Note: the PDK is modified. The flow below ran on ASAP7 with modified .lib files, in which the cells' delays, pin capacitances and power were randomly rescaled. The results are therefore not those of the original ASAP7. The other PDK files (.lef, .gds, wire RC) are unchanged.

File: config.mk
export PLATFORM = asap7
export DESIGN_NAME = axi_burst_reader
export DESIGN_NICKNAME = d
export VERILOG_FILES = /design/src/rtl/axi_burst_reader.sv
export SDC_FILE = /design/constraint.sdc
export NUM_CORES = 2
export LEC_CHECK = 0
export BC_NLDM_LIB_FILES = /design/modified/asap7sc7p5t_AO_RVT_FF_nldm_211120.lib /design/modified/asap7sc7p5t_INVBUF_RVT_FF_nldm_220122.lib /design/modified/asap7sc7p5t_OA_RVT_FF_nldm_211120.lib /design/modified/asap7sc7p5t_SIMPLE_RVT_FF_nldm_211120.lib /design/modified/asap7sc7p5t_SEQ_RVT_FF_nldm_220123.lib
export BUFFER_PORTS_ARGS = -buffer_cell BUFx2_ASAP7_75t_R
export CAP_MARGIN = 25
export CORE_MARGIN = 3
export CORE_UTILIZATION = 35
export CORNER = BC
export CTS_CLUSTER_SIZE = 14
export DETAILED_ROUTE_END_ITERATION = 10
export HOLD_SLACK_MARGIN = 15.0
export PLACE_DENSITY = 0.65
export RECOVER_POWER = 25
export SLEW_MARGIN = 20
export SYNTH_ARGS = -nofsm -noshare
export SYNTH_HDL_FRONTEND = slang
export SYNTH_SLANG_ARGS = --single-unit
export TNS_END_PERCENT = 30
File: constraint.sdc
# times in ps, capacitances in fF
create_clock -name clk -period 6160 [get_ports clk]
set_input_delay 1232 -clock clk [delete_from_list [all_inputs] [get_ports clk]]
set_output_delay 1232 -clock clk [all_outputs]
set_load 10 [all_outputs]
File: src/rtl/axi_burst_reader.sv
// AXI4 read initiator: turns (byte address, line count) into AR bursts and streams 512-bit lines out.
// Ports: command (cmd_*), line stream (out_*), status (done/err/busy), AXI AR/R master (*_m).
// Latency: AR one cycle after accept, data registered one cycle; done one cycle after last line drains.
// Backpressure: rready_m follows the single output register; one burst outstanding at a time.
module axi_burst_reader #(
    parameter int          MAX_BURST = 64,
    parameter logic [15:0] AXI_ID    = 16'h0
) (
    input  logic         clk,
    input  logic         rst,
    // command
    input  logic         cmd_valid,
    output logic         cmd_ready,
    input  logic [63:0]  cmd_addr,
    input  logic [31:0]  cmd_lines,
    // line stream
    output logic [511:0] out_data,
    output logic         out_valid,
    input  logic         out_ready,
    // status
    output logic         done,
    output logic         err,
    output logic         busy,
    // AXI read address channel
    output logic [15:0]  arid_m,
    output logic [63:0]  araddr_m,
    output logic [7:0]   arlen_m,
    output logic [2:0]   arsize_m,
    output logic         arvalid_m,
    input  logic         arready_m,
    // AXI read data channel
    input  logic [15:0]  rid_m,
    input  logic [511:0] rdata_m,
    input  logic [1:0]   rresp_m,
    input  logic         rlast_m,
    input  logic         rvalid_m,
    output logic         rready_m
);

    typedef enum logic [1:0] {S_IDLE, S_ADDR, S_DATA, S_FIN} state_t;

    localparam logic [31:0] LP_MAX = 32'(MAX_BURST);

    state_t         r_state;
    logic [63:0]    r_addr;
    logic [31:0]    r_rem;
    logic [8:0]     r_blen;
    logic [8:0]     r_cnt;
    logic           r_cmd_ready;
    logic           r_arvalid;
    logic           r_out_valid;
    logic [511:0]   r_out_data;
    logic           r_done;
    logic           r_err;
    logic           r_busy;

    logic [31:0]    w_pg;
    logic [31:0]    w_beats;
    logic           w_rready;
    logic           w_beat;
    logic           w_last;
    logic [31:0]    w_rem_next;
    logic [63:0]    w_addr_next;

    // Lines left before the next 4 KB page boundary (1..64).
    assign w_pg = 32'd64 - {26'd0, r_addr[11:6]};

    always_comb begin
        w_beats = r_rem;
        if (w_pg < w_beats) begin
            w_beats = w_pg;
        end
        if (LP_MAX < w_beats) begin
            w_beats = LP_MAX;
        end
    end

    assign w_rready    = !r_out_valid || out_ready;
    assign w_beat      = (r_state == S_DATA) && rvalid_m && w_rready;
    // Burst end is decided by our own beat count; rlast_m only feeds the error flag.
    assign w_last      = (r_cnt == (r_blen - 9'd1));
    assign w_rem_next  = r_rem - {23'd0, r_blen};
    assign w_addr_next = r_addr + {49'd0, r_blen, 6'd0};

    always_ff @(posedge clk or posedge rst) begin
        if (rst) begin
            r_state     <= S_IDLE;
            r_addr      <= 64'd0;
            r_rem       <= 32'd0;
            r_blen      <= 9'd0;
            r_cnt       <= 9'd0;
            r_cmd_ready <= 1'b1;
            r_arvalid   <= 1'b0;
            r_out_valid <= 1'b0;
            r_out_data  <= 512'd0;
            r_done      <= 1'b0;
            r_err       <= 1'b0;
            r_busy      <= 1'b0;
        end else begin
            // Output register: a new beat wins over a drain in the same cycle.
            if (w_beat) begin
                r_out_data  <= rdata_m;
                r_out_valid <= 1'b1;
            end else if (out_ready) begin
                r_out_valid <= 1'b0;
            end

            case (r_state)
                S_IDLE: begin
                    if (cmd_valid) begin
                        // Masking keeps the line-aligned address without leaving offset bits unused.
                        r_addr      <= cmd_addr & ~64'h3F;
                        r_rem       <= cmd_lines;
                        r_err       <= 1'b0;
                        r_busy      <= 1'b1;
                        r_cmd_ready <= 1'b0;
                        if (cmd_lines != 32'd0) begin
                            r_state   <= S_ADDR;
                            r_arvalid <= 1'b1;
                        end else begin
                            r_state   <= S_FIN;
                        end
                    end
                end
                S_ADDR: begin
                    if (r_arvalid && arready_m) begin
                        r_arvalid <= 1'b0;
                        r_blen    <= w_beats[8:0];
                        r_cnt     <= 9'd0;
                        r_state   <= S_DATA;
                    end
                end
                S_DATA: begin
                    if (w_beat) begin
                        r_cnt <= r_cnt + 9'd1;
                        if ((rresp_m != 2'b00) || (rid_m != AXI_ID) || (rlast_m != w_last)) begin
                            r_err <= 1'b1;
                        end
                        if (w_last) begin
                            r_addr <= w_addr_next;
                            r_rem  <= w_rem_next;
                            if (w_rem_next != 32'd0) begin
                                r_state   <= S_ADDR;
                                r_arvalid <= 1'b1;
                            end else begin
                                r_state   <= S_FIN;
                            end
                        end
                    end
                end
                S_FIN: begin
                    // The done cycle stays inside FIN so busy is still high and cmd_ready low.
                    if (r_done) begin
                        r_done      <= 1'b0;
                        r_busy      <= 1'b0;
                        r_cmd_ready <= 1'b1;
                        r_state     <= S_IDLE;
                    end else if (!r_out_valid) begin
                        r_done <= 1'b1;
                    end
                end
                default: begin
                    r_state <= S_IDLE;
                end
            endcase
        end
    end

    assign cmd_ready = r_cmd_ready;
    assign out_data  = r_out_data;
    assign out_valid = r_out_valid;
    assign done      = r_done;
    assign err       = r_err;
    assign busy      = r_busy;
    assign arid_m    = AXI_ID;
    assign araddr_m  = r_addr;
    assign arlen_m   = 8'(w_beats - 32'd1);
    assign arsize_m  = 3'd6;
    assign arvalid_m = r_arvalid;
    assign rready_m  = w_rready;

endmodule
File: asap7_excerpts/config.mk
# From asap7/config.mk (excerpt)
# The design's config.mk overrides what is set with ?=.
export DONT_USE_CELLS          = *x1p*_ASAP7* *xp*_ASAP7*
export DONT_USE_CELLS          += SDF* ICG*
export IO_PLACER_H             ?= M4
export IO_PLACER_V             ?= M5
export PLACE_DENSITY ?= 0.60
export MIN_ROUTING_LAYER       ?= M2
export MIN_CLK_ROUTING_LAYER   ?= M4
export MAX_ROUTING_LAYER       ?= M7
File: asap7_excerpts/tech.lef
# From asap7/lef/asap7_tech_1x_201209.lef (excerpt)
LAYER M1
  TYPE ROUTING ;
  DIRECTION VERTICAL ;
  PITCH 0.036 ;
  WIDTH 0.018 ;
END M1
LAYER M2
  TYPE ROUTING ;
  DIRECTION HORIZONTAL ;
  WIDTH 0.018 ;
  PITCH 0.045 0.036 ;
END M2
LAYER M3
  TYPE ROUTING ;
  DIRECTION VERTICAL ;
  PITCH 0.036 ;
  WIDTH 0.018 ;
END M3
LAYER M4
  TYPE ROUTING ;
  DIRECTION HORIZONTAL ;
  PITCH 0.048 ;
  WIDTH 0.024 ;
END M4
LAYER M5
  TYPE ROUTING ;
  DIRECTION VERTICAL ;
  PITCH 0.048 ;
  WIDTH 0.024 ;
END M5
LAYER M6
  TYPE ROUTING ;
  DIRECTION HORIZONTAL ;
  PITCH 0.064 ;
  WIDTH 0.032 ;
END M6
LAYER M7
  TYPE ROUTING ;
  DIRECTION VERTICAL ;
  PITCH 0.064 ;
  WIDTH 0.032 ;
  TYPE ROUTING ;
  DIRECTION VERTICAL ;
END M7
# From asap7/lef/asap7sc7p5t_28_R_1x_220121a.lef (excerpt)
SITE asap7sc7p5t
  CLASS CORE ;
  SIZE 0.054 BY 0.270 ;
END asap7sc7p5t
File: asap7_excerpts/setRC.tcl
# From asap7/setRC.tcl (excerpt)
# kohm/um and fF/um, for estimates until the routed wires are extracted.
set_layer_rc -layer M2 -resistance 4.62311E-02 -capacitance 1.84542E-01
set_layer_rc -layer M3 -resistance 3.63251E-02 -capacitance 1.53955E-01
set_layer_rc -layer M4 -resistance 2.03083E-02 -capacitance 1.89434E-01
set_layer_rc -layer M5 -resistance 1.93005E-02 -capacitance 1.71593E-01
set_layer_rc -layer M6 -resistance 1.18619E-02 -capacitance 1.76146E-01
set_layer_rc -layer M7 -resistance 1.25311E-02 -capacitance 1.47030E-01
set_wire_rc -signal -resistance 3.23151E-02 -capacitance 1.73323E-01
set_wire_rc -clock -resistance 5.13971E-02 -capacitance 1.44549E-01
File: asap7_excerpts/modified/cells.lib
/* modified .lib (not the original values) */
/* An excerpt, not the whole library; the values are the modified ones that the flow read. Cells:
   for some kinds of gate, the type with the most total area after synthesis. It also covers part of
   the worst setup path after layout. Some of that path's arcs have their delay table, with only the
   index points near the path's slews and loads. Further tables are examples, with their first few
   index points only. Units and nominal conditions, the same in each file, are given once. Other
   cells, attributes and tables are omitted. */
/* /design/modified/asap7sc7p5t_AO_RVT_FF_nldm_211120.lib (modified) */
library (asap7sc7p5t_AO_RVT_FF_nldm_211120) {
  delay_model : table_lookup;
  capacitive_load_unit (1,ff);
  leakage_power_unit : "1pW";
  time_unit : "1ps";
  voltage_unit : "1V";
  nom_voltage : 0.77;
  lu_table_template (delay_template_7x7_x1) {
    variable_1 : input_net_transition;
    variable_2 : total_output_net_capacitance;
  }
  power_lut_template (power_template_7x7_x1) {
    variable_1 : input_transition_time;
    variable_2 : total_output_net_capacitance;
  }
  cell (AO21x1_ASAP7_75t_R) {
    area : 0.08748;
    leakage_power () {
      value : 86.1159;
    }
    pin (Y) {
      direction : output;
      function : "(A1 * A2) + (B)";
      timing () {
        related_pin : "A1";
        timing_sense : positive_unate;
        timing_type : combinational;
        cell_rise (delay_template_7x7_x1) {
          index_1 ("5, 10, 20");
          index_2 ("0.72, 1.44, 2.88");
          values ( \
            "16.4894, 19.5313, 24.9799", \
            "17.6635, 20.7104, 26.1517", \
            "19.6074, 22.7101, 28.2093" \
          );
        }
      }
      internal_power () {
        related_pin : "B";
        when : "(!A1 * !A2)";
        rise_power (power_template_7x7_x1) {
          index_1 ("5, 10");
          index_2 ("0.72, 1.44");
          values ( \
            "0.181862, 0.190418", \
            "0.17313, 0.18017" \
          );
        }
      }
    }
    pin (A1) {
      direction : input;
      capacitance : 0.601408;
    }
    pin (A2) {
      direction : input;
      capacitance : 0.615148;
    }
    pin (B) {
      direction : input;
      capacitance : 0.615429;
    }
  }
}
/* /design/modified/asap7sc7p5t_INVBUF_RVT_FF_nldm_220122.lib (modified) */
library (asap7sc7p5t_INVBUF_RVT_FF_nldm_211120) {
  lu_table_template (delay_template_7x7_x1) {
    variable_1 : input_net_transition;
    variable_2 : total_output_net_capacitance;
  }
  cell (BUFx2_ASAP7_75t_R) {
    area : 0.0729;
    leakage_power () {
      value : 137.426;
    }
    pin (Y) {
      direction : output;
      function : "A";
      timing () {
        related_pin : "A";
        timing_sense : positive_unate;
        timing_type : combinational;
        cell_fall (delay_template_7x7_x1) {
          index_1 ("5, 10, 20, 40");
          index_2 ("1.44, 2.88, 5.76, 11.52");
          values ( \
            "24.513, 28.5581, 35.5404, 48.2443", \
            "27.5104, 31.5585, 38.4873, 51.1873", \
            "33.2302, 37.2943, 44.228, 56.8508", \
            "41.931, 46.2318, 53.402, 66.1906" \
          );
        }
      }
    }
    pin (A) {
      direction : input;
      capacitance : 0.432782;
    }
  }
  cell (INVx1_ASAP7_75t_R) {
    area : 0.04374;
    leakage_power () {
      value : 68.1679;
    }
    pin (Y) {
      direction : output;
      function : "!A";
      timing () {
        related_pin : "A";
        timing_sense : negative_unate;
        timing_type : combinational;
        cell_rise (delay_template_7x7_x1) {
          index_1 ("5, 10");
          index_2 ("0.72, 1.44");
          values ( \
            "7.20728, 9.94776", \
            "9.2583, 12.2814" \
          );
        }
      }
    }
    pin (A) {
      direction : input;
      capacitance : 0.478601;
    }
  }
}
/* /design/modified/asap7sc7p5t_OA_RVT_FF_nldm_211120.lib (modified) */
library (asap7sc7p5t_OA_RVT_FF_nldm_211120) {
  lu_table_template (delay_template_7x7_x1) {
    variable_1 : input_net_transition;
    variable_2 : total_output_net_capacitance;
  }
  power_lut_template (power_template_7x7_x1) {
    variable_1 : input_transition_time;
    variable_2 : total_output_net_capacitance;
  }
  cell (OA21x2_ASAP7_75t_R) {
    area : 0.10206;
    leakage_power () {
      value : 232.05;
    }
    pin (Y) {
      direction : output;
      function : "(A1 * B) + (A2 * B)";
      timing () {
        related_pin : "A1";
        timing_sense : positive_unate;
        timing_type : combinational;
        cell_rise (delay_template_7x7_x1) {
          index_1 ("5, 10");
          index_2 ("1.44, 2.88, 5.76");
          values ( \
            "24.617, 28.5999, 35.4225", \
            "26.9172, 30.9011, 37.7183" \
          );
        }
      }
      internal_power () {
        related_pin : "B";
        when : "(!A1 * A2)";
        rise_power (power_template_7x7_x1) {
          index_1 ("5, 10");
          index_2 ("1.44, 2.88, 5.76");
          values ( \
            "0.347127, 0.363191, 0.381092", \
            "0.337694, 0.352693, 0.371545" \
          );
        }
      }
    }
    pin (A1) {
      direction : input;
      capacitance : 0.612173;
    }
    pin (A2) {
      direction : input;
      capacitance : 0.642005;
    }
    pin (B) {
      direction : input;
      capacitance : 0.629958;
    }
  }
}
/* /design/modified/asap7sc7p5t_SIMPLE_RVT_FF_nldm_211120.lib (modified) */
library (asap7sc7p5t_SIMPLE_RVT_FF_nldm_250407) {
  lu_table_template (delay_template_7x7) {
    variable_1 : input_net_transition;
    variable_2 : total_output_net_capacitance;
  }
  cell (AND3x1_ASAP7_75t_R) {
    area : 0.08748;
    cell_leakage_power : 121.872;
    leakage_power () {
      value : 121.872;
    }
    pin (Y) {
      direction : output;
      function : "(A * B * C)";
      timing () {
        related_pin : "A";
        timing_sense : positive_unate;
        timing_type : combinational;
        cell_rise (delay_template_7x7) {
          index_1 ("5, 10");
          index_2 ("0.72, 1.44, 2.88");
          values ( \
            "26.2964, 30.5703, 37.8681", \
            "28.3928, 32.6429, 39.9294" \
          );
        }
      }
    }
    pin (A) {
      direction : input;
      capacitance : 0.58799;
    }
    pin (B) {
      direction : input;
      capacitance : 0.551202;
    }
    pin (C) {
      direction : input;
      capacitance : 0.580875;
    }
  }
  cell (MAJx2_ASAP7_75t_R) {
    area : 0.13122;
    cell_leakage_power : 248.88;
    leakage_power () {
      value : 248.88;
    }
    pin (Y) {
      direction : output;
      function : "(A * B) + (A * C) + (B * C)";
      timing () {
        related_pin : "A";
        timing_sense : positive_unate;
        timing_type : combinational;
        cell_rise (delay_template_7x7) {
          index_1 ("5, 10");
          index_2 ("1.44, 2.88");
          values ( \
            "21.7695, 25.1376", \
            "23.6616, 27.0244" \
          );
        }
      }
    }
    pin (A) {
      direction : input;
      capacitance : 0.561076;
    }
    pin (B) {
      direction : input;
      capacitance : 1.06309;
    }
    pin (C) {
      direction : input;
      capacitance : 0.915501;
    }
  }
  cell (NAND2x1_ASAP7_75t_R) {
    area : 0.08748;
    cell_leakage_power : 133.632;
    leakage_power () {
      value : 133.632;
    }
    pin (Y) {
      direction : output;
      function : "(!A) + (!B)";
      timing () {
        related_pin : "A";
        timing_sense : negative_unate;
        timing_type : combinational;
        cell_rise (delay_template_7x7) {
          index_1 ("5, 10");
          index_2 ("0.72, 1.44");
          values ( \
            "11.9426, 15.0261", \
            "14.4667, 17.5686" \
          );
        }
      }
    }
    pin (A) {
      direction : input;
      capacitance : 1.03582;
    }
    pin (B) {
      direction : input;
      capacitance : 1.03733;
    }
  }
  cell (NOR2x1_ASAP7_75t_R) {
    area : 0.08748;
    cell_leakage_power : 54.5888;
    leakage_power () {
      value : 54.5888;
    }
    pin (Y) {
      direction : output;
      function : "(!A * !B)";
      timing () {
        related_pin : "A";
        timing_sense : negative_unate;
        timing_type : combinational;
        cell_rise (delay_template_7x7) {
          index_1 ("5, 10");
          index_2 ("0.72, 1.44, 2.88");
          values ( \
            "13.9348, 17.8145, 25.4026", \
            "16.4378, 20.4413, 28.0674" \
          );
        }
      }
    }
    pin (A) {
      direction : input;
      capacitance : 0.795291;
    }
    pin (B) {
      direction : input;
      capacitance : 0.806059;
    }
  }
  cell (OR2x2_ASAP7_75t_R) {
    area : 0.08748;
    pin (Y) {
      direction : output;
      function : "(A) + (B)";
      timing () {
        related_pin : "B";
        timing_sense : positive_unate;
        timing_type : combinational;
        cell_fall (delay_template_7x7) {
          index_1 ("5, 10");
          index_2 ("2.88, 5.76, 11.52");
          values ( \
            "31.5562, 38.4882, 50.6834", \
            "34.0827, 41.0111, 53.2096" \
          );
        }
      }
    }
    pin (A) {
      direction : input;
      capacitance : 0.390401;
    }
    pin (B) {
      direction : input;
      capacitance : 0.388989;
    }
  }
  cell (OR3x1_ASAP7_75t_R) {
    area : 0.08748;
    cell_leakage_power : 80.8154;
    leakage_power () {
      value : 80.8154;
    }
    pin (Y) {
      direction : output;
      function : "(A) + (B) + (C)";
    }
    pin (A) {
      direction : input;
      capacitance : 0.444513;
    }
    pin (B) {
      direction : input;
      capacitance : 0.416967;
    }
    pin (C) {
      direction : input;
      capacitance : 0.439462;
    }
  }
  cell (TIEHIx1_ASAP7_75t_R) {
    area : 0.04374;
    cell_leakage_power : 1.06376;
    leakage_power () {
      value : 1.06376;
    }
    pin (H) {
      direction : output;
      function : "1";
    }
  }
  cell (XNOR2x2_ASAP7_75t_R) {
    area : 0.16038;
    cell_leakage_power : 202.218;
    leakage_power () {
      value : 202.218;
    }
    pin (Y) {
      direction : output;
      function : "(A * B) + (!A * !B)";
      timing () {
        related_pin : "A";
        timing_sense : non_unate;
        timing_type : combinational;
        cell_rise (delay_template_7x7) {
          index_1 ("5, 10");
          index_2 ("1.44, 2.88, 5.76");
          values ( \
            "26.5412, 29.4435, 34.6541", \
            "28.0201, 30.9293, 36.1347" \
          );
        }
      }
    }
    pin (A) {
      direction : input;
      capacitance : 0.833325;
    }
    pin (B) {
      direction : input;
      capacitance : 0.781042;
    }
  }
}
/* /design/modified/asap7sc7p5t_SEQ_RVT_FF_nldm_220123.lib (modified) */
library (asap7sc7p5t_SEQ_RVT_FF_nldm_220123) {
  lu_table_template (delay_template_7x7) {
    variable_1 : input_net_transition;
    variable_2 : total_output_net_capacitance;
  }
  power_lut_template (passive_power_template_7x1) {
    variable_1 : input_transition_time;
  }
  cell (DFFASRHQNx1_ASAP7_75t_R) {
    area : 0.37908;
    leakage_power () {
      value : 211.645;
    }
    pin (QN) {
      direction : output;
      function : "IQN";
      timing () {
        related_pin : "CLK";
        timing_sense : non_unate;
        timing_type : rising_edge;
        cell_rise (delay_template_7x7) {
          index_1 ("5, 10");
          index_2 ("0.72, 1.44");
          values ( \
            "41.0077, 44.9281", \
            "42.6895, 46.6211" \
          );
        }
      }
    }
    pin (CLK) {
      direction : input;
      capacitance : 0.377364;
      internal_power () {
        when : "(!D * !RESETN * !SETN * !QN)";
        rise_power (passive_power_template_7x1) {
          index_1 ("5, 10");
          values ( \
            "0.491715, 0.4846" \
          );
        }
      }
    }
    pin (D) {
      direction : input;
      capacitance : 0.467572;
    }
    pin (RESETN) {
      direction : input;
      capacitance : 0.602182;
    }
    pin (SETN) {
      direction : input;
      capacitance : 0.873345;
    }
    ff (IQN,IQNN) {
      clear : "!SETN";
      clocked_on : "CLK";
      next_state : "!D";
      preset : "!RESETN";
    }
  }
}
Results with the modified .lib:
* Yosys cells after proc, flatten, opt, wreduce, memory -nomap -nowiden *
Cells that the tools add are included.

operators by class
  add/subtract/negate cells = 6
  $lt $le $gt $ge = 2
  equality and inequality tests = 13
  mux-type cells = 41
  reduce and logical (&&, ||, !) cells = 24

operators with widths
  operator                                            count
  2-to-1 mux 64 bit                                   3
  2-to-1 mux 32 bit                                   4
  case mux 64 bit (2 select lines)                    1
  adder 64 x 15 -> 64 bit                             1
  case mux 32 bit (2 select lines)                    1
  nonzero test 32 bit                                 2
  < comparator 32 bit                                 1
  < comparator 7 x 32 -> 1 bit, first input constant  1
  subtractor 32 x 9 -> 32 bit                         1
  2-to-1 mux 9 bit                                    3
  case mux 9 bit (2 select lines)                     1
  2-to-1 mux 1 bit                                    16
  nonzero test 16 bit                                 1
  2-to-1 mux 2 bit                                    7
  != test 2 bit, second input constant                6
  nonzero test 2 bit                                  5
  adder 9 x 1 -> 9 bit, second input constant         1
  equality test 9 bit                                 1
  subtractor 9 x 1 -> 9 bit, second input constant    1
  case mux 2 bit (4 select lines)                     1
  AND reduction 4 bit                                 2
  subtractor 7 x 6 -> 8 bit, first input constant     1
  subtractor 8 x 1 -> 8 bit, second input constant    1
  AND reduction 7 bit                                 1
  other kinds (14)                                    23

storage, ports and cells
  register bits after elaboration = 634
  input bits = 633
  output and inout port bits = 610
  logic and storage cells = 98

* Depth between registers and ports, before layout *
  depth in word-level cells = 7
  mapped depth = 14
  depth with buffers taken out = 13

* Worst setup path after synthesis *
OpenSTA, ideal clock, no wires.

  path type = in2out
  start point = input port out_ready
  end point = output port rready_m
  arrival = 1306.2 ps
  data required time = 4928.0 ps
  path slack = 3621.8 ps
  cell stages on the path = 2
  path buffers = 1
  cell sequence = OR2x2 > BUFx2

on the way
  longest elaborated chain between the ends = 1

ends and longest elaborated chain
  element             RTL line  text
  start: declaration  19        input logic out_ready,
  logical OR 1 bit    78        assign w_rready = !r_out_valid || out_ready;
  end: declaration    37        output logic rready_m

Every way passes these cells.

* Final worst setup path *
Same ends and word-level chain as after synthesis.

* Use of the excerpt's cells after synthesis *
cells by type
  cell                           count  total area (sq um)
  DFFASRHQNx1                    626    237.304
  OA21x2                         560    57.154
  AO21x1                         603    52.750
  INVx1                          640    27.994
  BUFx2                          271    19.756
  AND3x1                         58     5.074
  OR3x1                          58     5.074
  XNOR2x2                        31     4.972
  NAND2x1                        49     4.287
  MAJx2                          15     1.968
  NOR2x1                         17     1.487
  OR2x2                          17     1.487
  TIEHIx1                        1      0.044
  types not in the excerpt (33)  353    43.653
  total                          3299   463.002

* Worst setup path after layout, arc by arc *
Loads are pin plus wire capacitance. Wire resistance can move a delay away from a plain table lookup.

start of the path
  path type = in2out
  input arrival = 1232.0 ps

arc by arc
  cell   pins  edges       wire delay to the input (ps)  input slew (ps)  fanout  load (fF)  cell delay (ps)  output arrival (ps)
  BUFx2  A->Y  fall->fall  0.3                           0.9              1       0.41       19.1             1251.4
  OR2x2  B->Y  fall->fall  0.0                           8.2              4       3.03       33.5             1284.9
  BUFx2  A->Y  fall->fall  0.3                           20.9             1       10.50      54.3             1339.4

at the end point
  arrival = 1340.7 ps
  data required time = 4928.0 ps
  path slack = 3587.3 ps

Results with the modified .lib:
==> impl_metrics.json <==
{
  "syn_inst": 3299,
  "cts_resized": 0,
  "ff2ff_setup_slack_ps": 5386,
  "crit_end": "rready_m",
  "rows": 133,
  "crit_top_cell": "BUFx2",
  "vias": 40010,
  "hold_violations": 0,
  "grt_use_total_pct": 12.57,
  "crit_required_ps": 4928,
  "dieWidth_um": 42.37,
  "fin_ws_ps": 3587,
  "netlist_area_um2": 463.0,
  "cts_sinks": 626,
  "nFillCells": 6764,
  "p_leak_nw": 411.5,
  "initial_core_util_pct": 35.48,
  "critical_path.top_delay_family": "buffers and inverters",
  "cts_tree": "built",
  "clkTransAtPathRegs_ps": 18,
  "cp.buffers_inverters": 2,
  "dpl_worst_slack_ps": 3585,
  "drive_gt1_share_pct": 41.25,
  "avgSynthCellArea_um2": 0.1403,
  "place_congestion": 0.6073,
  "finalCritPeriodShare_pct": 41.76,
  "run_status": "finished with violations",
  "ys_types": 46,
  "peakVddDrop_mv": 0.6142,
  "p_total_mw": 1.376,
  "finalSetupTns_ps": 0,
  "violations": "slew limit",
  "avgViaCountPerCell": 7.548,
  "clockBufferDepth": 3,
  "maxCapViolCount": 0,
  "fin_nets": 5597,
  "grt_overflow": 0,
  "io_pins": 1243,
  "drv_slew": 247,
  "area_growth_syn_to_layout_pct": 27.72,
  "r2r_start": "r_blen[2]",
  "critPathMaxStageDelay_ps": 54,
  "r2r-end": "araddr_m[57]",
  "insertion_delay_ps": 144,
  "synth-seq-cells": 626,
  "antennaDiodeCount": 0,
  "startpoint_type": "input pin",
  "postCtsSetupRepairBufs": 0,
  "pwr_density_cell_nw_per_um2": 2327,
  "path_class": "in2out",
  "setup_viol": 0,
  "core_area_um2": 1305,
  "drc": 0,
  "grt_pass1_wl_um": 26440,
  "first_pass_iters": 4,
  "post-route-min-period_ps": 2573,
  "die_y_um": 42.37,
  "postSynth.topFlopCell": "DFFASRHQNx1",
  "r2r_cells": 12,
  "numPortBuffers": 1211,
  "synth_warnings": 1,
  "drt-initial-drc-count": 1183,
  "rsz0062_at_grt": "no",
  "crit_slowest_cell": "BUFx2",
  "wl_um": 19880,
  "worst_pin_slew_ps": 510.4,
  "cts_hold_buf": 0,
  "ant_nets": 0,
  "setup.worst_path.start": "out_ready",
  "slew_headroom_pct": -59.48,
  "fin_skew_ps": 11.80,
  "grt_pass1_vias": 33460,
  "wl_per_cell_um": 3.750,
  "arrival_ps": 1341,
  "crit_chain": "BUFx2, OR2x2, BUFx2",
  "cts-htree-levels": 2,
  "critical_path.max_fanout": 4,
  "fmax_mhz": 388.7,
  "grt_max_degree": 117,
  "cp.depth": 3,
  "cts-root-buf": "BUFx8",
  "numCtsBuffers": 51,
  "synthArstFlopShare_pct": 100.0,
  "ys_seq_area_share_pct": 51.25,
  "place_hpwl_um": 15960,
  "hp-class": "reg2reg",
  "crit_path_end_kind": "output pin",
  "die_area_um2": 1795
}
==> cells in the mapped netlist, types with 14 or more instances <==
cell         instances  area (µm²)
AND4x1              19       1.939
XNOR2x2             31       4.972
AND2x2              33       2.887
OR3x1               58       5.074
NAND2x1             49       4.287
XOR2x2              23       3.689
NOR2x1              17       1.487
DFFASRHQNx1        626       237.3
OA211x2             30       3.499
AOI22x1             25       3.645
INVx1              640       27.99
AOI21x1             25       2.916
OR5x1               14       1.633
OR4x1               32       3.266
AND3x1              58       5.074
BUFx2              271       19.76
MAJx2               15       1.968
OA21x2             560       57.15
AO32x1              20       2.333
OAI21x1             33       3.849
OR2x2               17       1.487
AO21x1             603       52.75
==> power by group <==
part | leakage [nW] | switching [mW] | internal (mW)
Clock | 27.9 | 0.0488 | 0.0903
Sequential | 85.0 | 0.0331 | 0.397
Combinational | 299 | 0.458 | 0.349
==> metal layers <==
metal / wire length (µm) / track usage [%] / vias up
M7: 0 / 0 / -
M6: 28 / 0.1080 / 6
M5: 2057 / 7.257 / 8
M4: 4012 / 10.05 / 935
M3: 8222 / 22.16 / 3639
M2: 5555 / 23.32 / 21950
M1: - / - / 13470
==> sequential cells by signal (all words and copies together), names as in the netlist, 2 cells and up <==
| signal | count |
|---|---|
| out_data | 512 |
| araddr_m | 58 |
| r_rem | 32 |
| r_cnt | 9 |
| r_blen | 7 |
| r_state | 2 |
==> worst min path at each step <==
stage | from | endpoint | cells past startpoint
floorplan | araddr_m[40] | araddr_m[40] | 1
global placement | araddr_m[15] | araddr_m[15] | 1
global route | araddr_m[15] | araddr_m[15] | 1
finish | araddr_m[40] | araddr_m[40] | 1
CTS | araddr_m[40] | araddr_m[40] | 1
detailed placement | araddr_m[40] | araddr_m[40] | 1
==> cell usage in the layout (no fill, tap or decap), types with 25 or more instances in the layout <==
cell type	Yosys	layout
AND2x2	33	31
AND3x1	58	58
AO21x1	603	603
AOI21x1	25	25
AOI22x1	25	25
BUFx16f	0	55
BUFx2	271	1221
DFFASRHQNx1	626	626
INVx1	640	639
NAND2x1	49	47
OA211x2	30	30
OA21x2	560	560
OAI21x1	33	33
OR3x1	58	58
OR4x1	32	32
TIEHIx1	1	628
XNOR2x2	31	31
==> cell type report <==
class | count | area [µm²] | area share, %
Sequential cell | 626 | 237.3 | 40.13
Multi-Input combinational cell | 1736 | 175.7 | 29.71
Timing Repair Buffer | 1254 | 94.13 | 15.92
Tie cell | 651 | 28.47 | 4.815
Inverter | 642 | 28.12 | 4.756
Clock buffer | 55 | 16.58 | 2.803
Tap cell | 333 | 9.710 | 1.642
Clock inverter | 3 | 1.341 | 0.2268
==> logic make-up after synthesis <==
logic type | count (synthesis) | share of synthesized area [%]
flops | 626 | 51.25
buf+inv | 935 | 10.84
other cells | 2 | 0.01889
fa+ha+maj | 17 | 0.5133
xor+xnor | 55 | 1.908
simple gates | 319 | 6.569
compound gates | 1345 | 28.90
==> through the flow <==
| step | util [%] | instances | hold slack (ps) | cell area (µm²) |
|---|---|---|---|---|
| 2_1_floorplan | - | 3948 | 43.59 | 491.4 |
| 3_3_place_gp | 43.79 | 5233 | 47.73 | 571.5 |
| 3_5_place_dp | 43.79 | 5233 | 47.73 | 571.5 |
| 4_1_cts | 45.17 | 5291 | 48.13 | 589.5 |
| 5_1_grt | 45.31 | 5300 | 49.67 | 591.3 |
| 6_report | 45.31 | 5300 | 47.97 | 591.3 |
No activity file was read; power rests on OpenSTA's default activity.
